===== src/rtl/lanectrl_seq_pkg.sv =====
// Shared types and helpers for the lane-controller delay-step sequencer.
package lanectrl_seq_pkg;
  localparam int   OFS_W  = 9;
  localparam logic SEL_RX = 1'b0;
  localparam logic SEL_TX = 1'b1;

  typedef enum logic [2:0] {
    S_IDLE, S_SETUP, S_MOVE, S_GAP, S_LOAD, S_HOLD, S_FIN
  } seq_state_e;

  // Clamp a tap offset to the symmetric range +/-lim.
  function automatic int ofs_sat(input int v, input int lim);
    if (v > lim) return lim;
    if (v < -lim) return -lim;
    return v;
  endfunction
endpackage


===== src/rtl/lanectrl_dly_ofs_cnt.sv =====
// Signed saturating up/down tap-offset counter with synchronous clear.
module lanectrl_dly_ofs_cnt
  import lanectrl_seq_pkg::*;
#(
  parameter int W = OFS_W
) (
  input  logic         gclk,
  input  logic         grst_n,
  input  logic         step,
  input  logic         up,
  input  logic         clr,
  output logic [W-1:0] ofs
);
  localparam int LIM = (1 << (W - 1)) - 1;

  int cur, nxt;

  always_comb begin
    cur = int'($signed(ofs));
    nxt = cur;
    if (clr)       nxt = 0;
    else if (step) nxt = ofs_sat(up ? cur + 1 : cur - 1, LIM);
  end

  always_ff @(posedge gclk or negedge grst_n)
    if (!grst_n) ofs <= '0;
    else         ofs <= W'(nxt);
endmodule


===== src/rtl/lanectrl_dly_step_sequencer.sv =====
// Turns training step/load requests into paused delay-line MOVE/LOAD pulses for one lane.
module lanectrl_dly_step_sequencer
  import lanectrl_seq_pkg::*;
#(
  parameter int PAUSE_SETUP = 4,
  parameter int MOVE_GAP    = 2,
  parameter int PAUSE_HOLD  = 4,
  parameter int OFS_W       = 9
) (
  input  logic             FAB_CLK,
  input  logic             RESET_N,
  input  logic             REQ_VALID,
  output logic             REQ_READY,
  input  logic             REQ_LOAD,
  input  logic             REQ_SEL,
  input  logic             REQ_DIR,
  input  logic [7:0]       REQ_CNT,
  output logic             DONE,
  output logic             ERR,
  output logic [7:0]       MOVED,
  output logic [OFS_W-1:0] RX_OFS,
  output logic [OFS_W-1:0] TX_OFS,
  output logic             DELAY_LINE_SEL,
  output logic             DELAY_LINE_DIRECTION,
  output logic             DELAY_LINE_LOAD,
  output logic             DELAY_LINE_MOVE,
  output logic             HS_IO_CLK_PAUSE,
  input  logic             RX_DELAY_LINE_OUT_OF_RANGE,
  input  logic             TX_DELAY_LINE_OUT_OF_RANGE
);
  localparam logic [7:0] SETUP_W = 8'(PAUSE_SETUP);
  localparam logic [7:0] GAP_W   = 8'(MOVE_GAP - 1);
  localparam logic [7:0] HOLD_W  = 8'(PAUSE_HOLD - 1);

  seq_state_e               state;
  logic [7:0]               wcnt, cnt_q;
  logic                     load_q, oor_sel, last_move;
  logic [1:0][OFS_W-1:0]    ofs;

  assign oor_sel   = DELAY_LINE_SEL ? TX_DELAY_LINE_OUT_OF_RANGE : RX_DELAY_LINE_OUT_OF_RANGE;
  assign last_move = ({1'b0, MOVED} + 9'd1) == {1'b0, cnt_q};

  always_ff @(posedge FAB_CLK or negedge RESET_N)
    if (!RESET_N) begin
      state                <= S_IDLE;
      REQ_READY            <= 1'b1;
      DONE                 <= 1'b0;
      ERR                  <= 1'b0;
      MOVED                <= '0;
      DELAY_LINE_SEL       <= 1'b0;
      DELAY_LINE_DIRECTION <= 1'b0;
      DELAY_LINE_LOAD      <= 1'b0;
      DELAY_LINE_MOVE      <= 1'b0;
      HS_IO_CLK_PAUSE      <= 1'b0;
      wcnt                 <= '0;
      cnt_q                <= '0;
      load_q               <= 1'b0;
    end else begin
      DONE            <= 1'b0;
      DELAY_LINE_MOVE <= 1'b0;
      DELAY_LINE_LOAD <= 1'b0;
      case (state)
        S_IDLE: if (REQ_VALID) begin
          DELAY_LINE_SEL       <= REQ_SEL;
          DELAY_LINE_DIRECTION <= REQ_DIR;
          load_q               <= REQ_LOAD;
          cnt_q                <= REQ_CNT;
          MOVED                <= '0;
          ERR                  <= 1'b0;
          REQ_READY            <= 1'b0;
          if (!REQ_LOAD && REQ_CNT == 8'd0) begin
            state <= S_FIN;
            DONE  <= 1'b1;
          end else begin
            state           <= S_SETUP;
            HS_IO_CLK_PAUSE <= 1'b1;
            wcnt            <= SETUP_W;
          end
        end
        // Final SETUP cycle samples the flag so an out-of-range line never sees a MOVE.
        S_SETUP: begin
          if (oor_sel && !load_q) ERR <= 1'b1;
          if (wcnt != 8'd0) wcnt <= wcnt - 8'd1;
          else if (load_q) begin
            state           <= S_LOAD;
            DELAY_LINE_LOAD <= 1'b1;
          end else if (ERR || oor_sel) begin
            state <= S_HOLD;
            wcnt  <= HOLD_W;
          end else begin
            state           <= S_MOVE;
            DELAY_LINE_MOVE <= 1'b1;
          end
        end
        S_MOVE: begin
          MOVED <= MOVED + 8'd1;
          state <= last_move ? S_HOLD : S_GAP;
          wcnt  <= last_move ? HOLD_W : GAP_W;
        end
        S_GAP: begin
          if (oor_sel) begin
            ERR   <= 1'b1;
            state <= S_HOLD;
            wcnt  <= HOLD_W;
          end else if (wcnt != 8'd0) wcnt <= wcnt - 8'd1;
          else begin
            state           <= S_MOVE;
            DELAY_LINE_MOVE <= 1'b1;
          end
        end
        S_LOAD: begin
          state <= S_HOLD;
          wcnt  <= HOLD_W;
        end
        S_HOLD: begin
          if (wcnt != 8'd0) wcnt <= wcnt - 8'd1;
          else begin
            state           <= S_FIN;
            HS_IO_CLK_PAUSE <= 1'b0;
            DONE            <= 1'b1;
          end
        end
        S_FIN: begin
          state     <= S_IDLE;
          REQ_READY <= 1'b1;
        end
        default: state <= S_IDLE;
      endcase
    end

  for (genvar l = 0; l < 2; l++) begin : g_line
    lanectrl_dly_ofs_cnt #(.W(OFS_W)) u_ofs (
      .gclk   (FAB_CLK),
      .grst_n (RESET_N),
      .step   (state == S_MOVE && DELAY_LINE_SEL == 1'(l)),
      .up     (DELAY_LINE_DIRECTION),
      .clr    (state == S_LOAD && DELAY_LINE_SEL == 1'(l)),
      .ofs    (ofs[l])
    );
  end

  assign RX_OFS = ofs[SEL_RX];
  assign TX_OFS = ofs[SEL_TX];
endmodule

===== config.mk =====
export PLATFORM = ihp-sg13g2
export DESIGN_NAME = lanectrl_dly_step_sequencer
export DESIGN_NICKNAME = d
export VERILOG_FILES = /design/src/rtl/lanectrl_seq_pkg.sv /design/src/rtl/lanectrl_dly_ofs_cnt.sv /design/src/rtl/lanectrl_dly_step_sequencer.sv
export SDC_FILE = /design/constraint.sdc
export NUM_CORES = 1
export LEC_CHECK = 0
export BUFFER_PORTS_ARGS = -buffer_cell sg13g2_buf_2
export CORE_ASPECT_RATIO = 1.25
export CORE_MARGIN = 22
export CORE_UTILIZATION = 59
export DETAILED_ROUTE_END_ITERATION = 10
export GPL_ROUTABILITY_DRIVEN = 0
export PLACE_DENSITY = 0.83
export SYNTH_ARGS = -nofsm -noshare
export SYNTH_HDL_FRONTEND = slang
export SYNTH_HIERARCHICAL = 1
export SYNTH_SLANG_ARGS = --single-unit
export TNS_END_PERCENT = 50

===== constraint.sdc =====
create_clock -name FAB_CLK -period 1.75 [get_ports FAB_CLK]
set_input_delay 0.2625 -clock FAB_CLK [delete_from_list [all_inputs] [get_ports FAB_CLK]]
set_output_delay 0.2625 -clock FAB_CLK [all_outputs]
set_load 0.03 [all_outputs]

==> flow_summary.yaml <==
outcome:
  status: "completed"
finish:
  layout-drive-gt1-share_pct: 14.3
  finalNonFillerCells: 497
  fin_util_pct: 66.4
  nNetsFinal: 513
  layout_commonest_cell: "dfrbpq_1"
  antenna_cells: 0
  final_cell_mix: "54 x dfrbpq_1, 50 x buf_2, 43 x o21ai_1"
  fill_cells: 533
  synthToLayoutAreaGrowth_pct: 9.71
  seqCellArea_mm2: 0.00265
  multi_input_area_mm2: 0.00332
die:
  die_y_um: 160
  dieWidth_um: 137
  io_pins: 50
  start_util_pct: 60.5
  rows: 30
  die_area_mm2: 0.0219
  core_area_mm2: 0.0105
  taps: 0
grt:
  antenna_found_initial: 0
  grt_start_max_net_pins: 9
  grt_pass1_wl_mm: 19.9
  grt_overflow_total: 0
  first_global_vias: 3196
  grt_use_total_pct: 7.76
clocking:
  clk_latency_ps: 240
  clockBufferDepth: 2
  h-tree-depth: 3
  hold_buffers: 0
  postCtsSetupBuffers: 0
  numCtsBuffers: 9
  cts_root_buf: "buf_4"
  cts_sinks: 54
  post_cts_resized: 0
  path_clk_slew_ps: 50
  cts_tree: "built"
placed_design:
  port_buffers: 49
  dp_cells: 486
  hpwl_mm: 9.59
route:
  drc: 0
  wl_per_cell_um: 25.0
  ant_nets: 0
  vias_per_cell: 6.89
  drtIter0Drc: 245
  routed_wl_mm: 12.4
  drt_pass1_iterations: 5
  via_count: 3422
critical_path:
  cp-start-kind: "flip-flop"
  critPathMaxFanout: 8
  critPathCaptureType: "flip-flop"
  crit_slowest_cell: "dfrbpq_1"
  cp_cell_sequence: "or4_1 > nand2b_2 > nor2_2 > a221oi_1 > buf_1 > o21ai_1 > a21o_1"
  crit_required_ps: 1880
  critPathTopFamily: "compound AO/OA/AOI/OAI gates"
  path_buf_inv: 1
  reg2reg_slack_ps: 320
  arrival_ps: 1560
  slowest_delay_ps: 260
  critical_path_class: "flip-flop to flip-flop"
timing:
  drv_fanout: 0
  setup_violations: 0
  period_needed_ps: 1430
  finalHoldViolCount: 0
  skew_ps: 4.83
  period_share_pct: 81.9
  tightest_slew_ps: 446
  fmax_mhz: 697
  rsz0062_at_grt: "no"
  finalSetupTns_ps: 0
  maxSlewHeadroom_pct: 82.2
  drv_slew: 0
yosys:
  synthesis.instances: 420
  ys_ff_latch: 54
  synth_cell_types: 36
  synth_area_leader_cell: "dfrbpq_1"
  synth_top_area_share_pct: 41.6
  synth_area_leaders: "dfrbpq_1 42%, o21ai_1 6.1%, mux2_1 4.6%, nand3_1 3.9%, nor2_1 3.5%"
  avgSynthCellArea_um2: 15.1
  yosysSeqAreaShare_pct: 41.6
  syn_area_mm2: 0.00636
  ys_warn_count: 5
  ys.flop_type: "dfrbpq_1"
  synth_nets: 436
hold_path:
  hp-class: "input pin to flip-flop"
power:
  leakage_uw: 0.255
  powerDensity_mw_per_mm2: 768
  max-vdd-ir-drop_mv: 5.16
job:
  drv_cap: 0
## routing by layer
metal   GRT usage (%)  wire, um  vias to the layer above
Metal1              -         -                     1714
Metal2           21.5      6580                     1534
Metal3           10.6      5030                      174
Metal4          0.427       817                        0
Metal5              0         0                        -
## cell families after synthesis
| logic type | share of synthesized area [%] |
|---|---|
| flip-flops | 41.6 |
| AND/OR/NAND/NOR | 30.0 |
| buffers and inverters | 6.14 |
| AO/OA/AOI/OAI | 15.2 |
| multiplexers | 4.57 |
| XOR/XNOR | 2.51 |
## cell usage after synthesis (2+ instances only)
master / count
a22oi_1: 12
o21ai_1: 43
nor4_2: 2
a221oi_1: 7
and4_1: 6
mux2_1: 16
or3_1: 3
a21oi_2: 2
buf_1: 13
xnor2_1: 6
a21o_1: 9
nand2_1: 25
or2_2: 2
a21oi_1: 22
or4_1: 8
nor3_1: 15
or2_1: 5
and4_2: 2
nand2b_1: 12
and2_1: 11
and3_2: 2
buf_2: 6
xor2_1: 5
nor2_1: 31
nor4_1: 11
buf_16: 2
nand4_1: 18
nand3_1: 27
dfrbpq_1: 54
and3_1: 5
nor2b_1: 9
inv_1: 25
## worst paths after layout
check,start,to,cells after the start
max in group asynchronous,RESET_N,wcnt[3],3
setup reg to reg,wcnt[0],wcnt[3],7
hold / removal,REQ_SEL,DELAY_LINE_SEL,2
hold reg to reg,wcnt[7],wcnt[7],2
setup / recovery,wcnt[0],wcnt[3],7
min in group asynchronous,RESET_N,state[0],1
## metrics by stage
stage          power [uW]  cell area, um^2  hold slack [ps]  worst slack [ps]
4_1_cts              5360             6970              200               330
5_1_grt              5680             6970              185               230
2_1_floorplan        4330             6360              245               378
3_3_place_gp         4820             6830              261               392
3_5_place_dp         4900             6830              268               320
6_report             5350             6970              211               316
## registers in the layout, indices dropped and copies added, names as in the netlist
name                  flops
ERR                       1
wcnt                      8
DELAY_LINE_SEL            1
g_line.u_ofs/ofs         18
DELAY_LINE_MOVE           1
MOVED                     8
HS_IO_CLK_PAUSE           1
DONE                      1
cnt_q                     8
DELAY_LINE_DIRECTION      1
load_q                    1
DELAY_LINE_LOAD           1
REQ_READY                 1
state                     3
## final cells by class
type | count | area share (%)
multi-input cells | 319 | 47.6
flip-flops and latches | 54 | 37.9
repair buffers | 88 | 10.5
inverters | 25 | 1.95
clock buffers | 9 | 1.87
clock inverters | 2 | 0.156
## power by group
part           switching (uW)  internal, uW
Clock                     258           193
Combinational            1350           940
Sequential                340          2270
(Power assumes the default switching activity.)
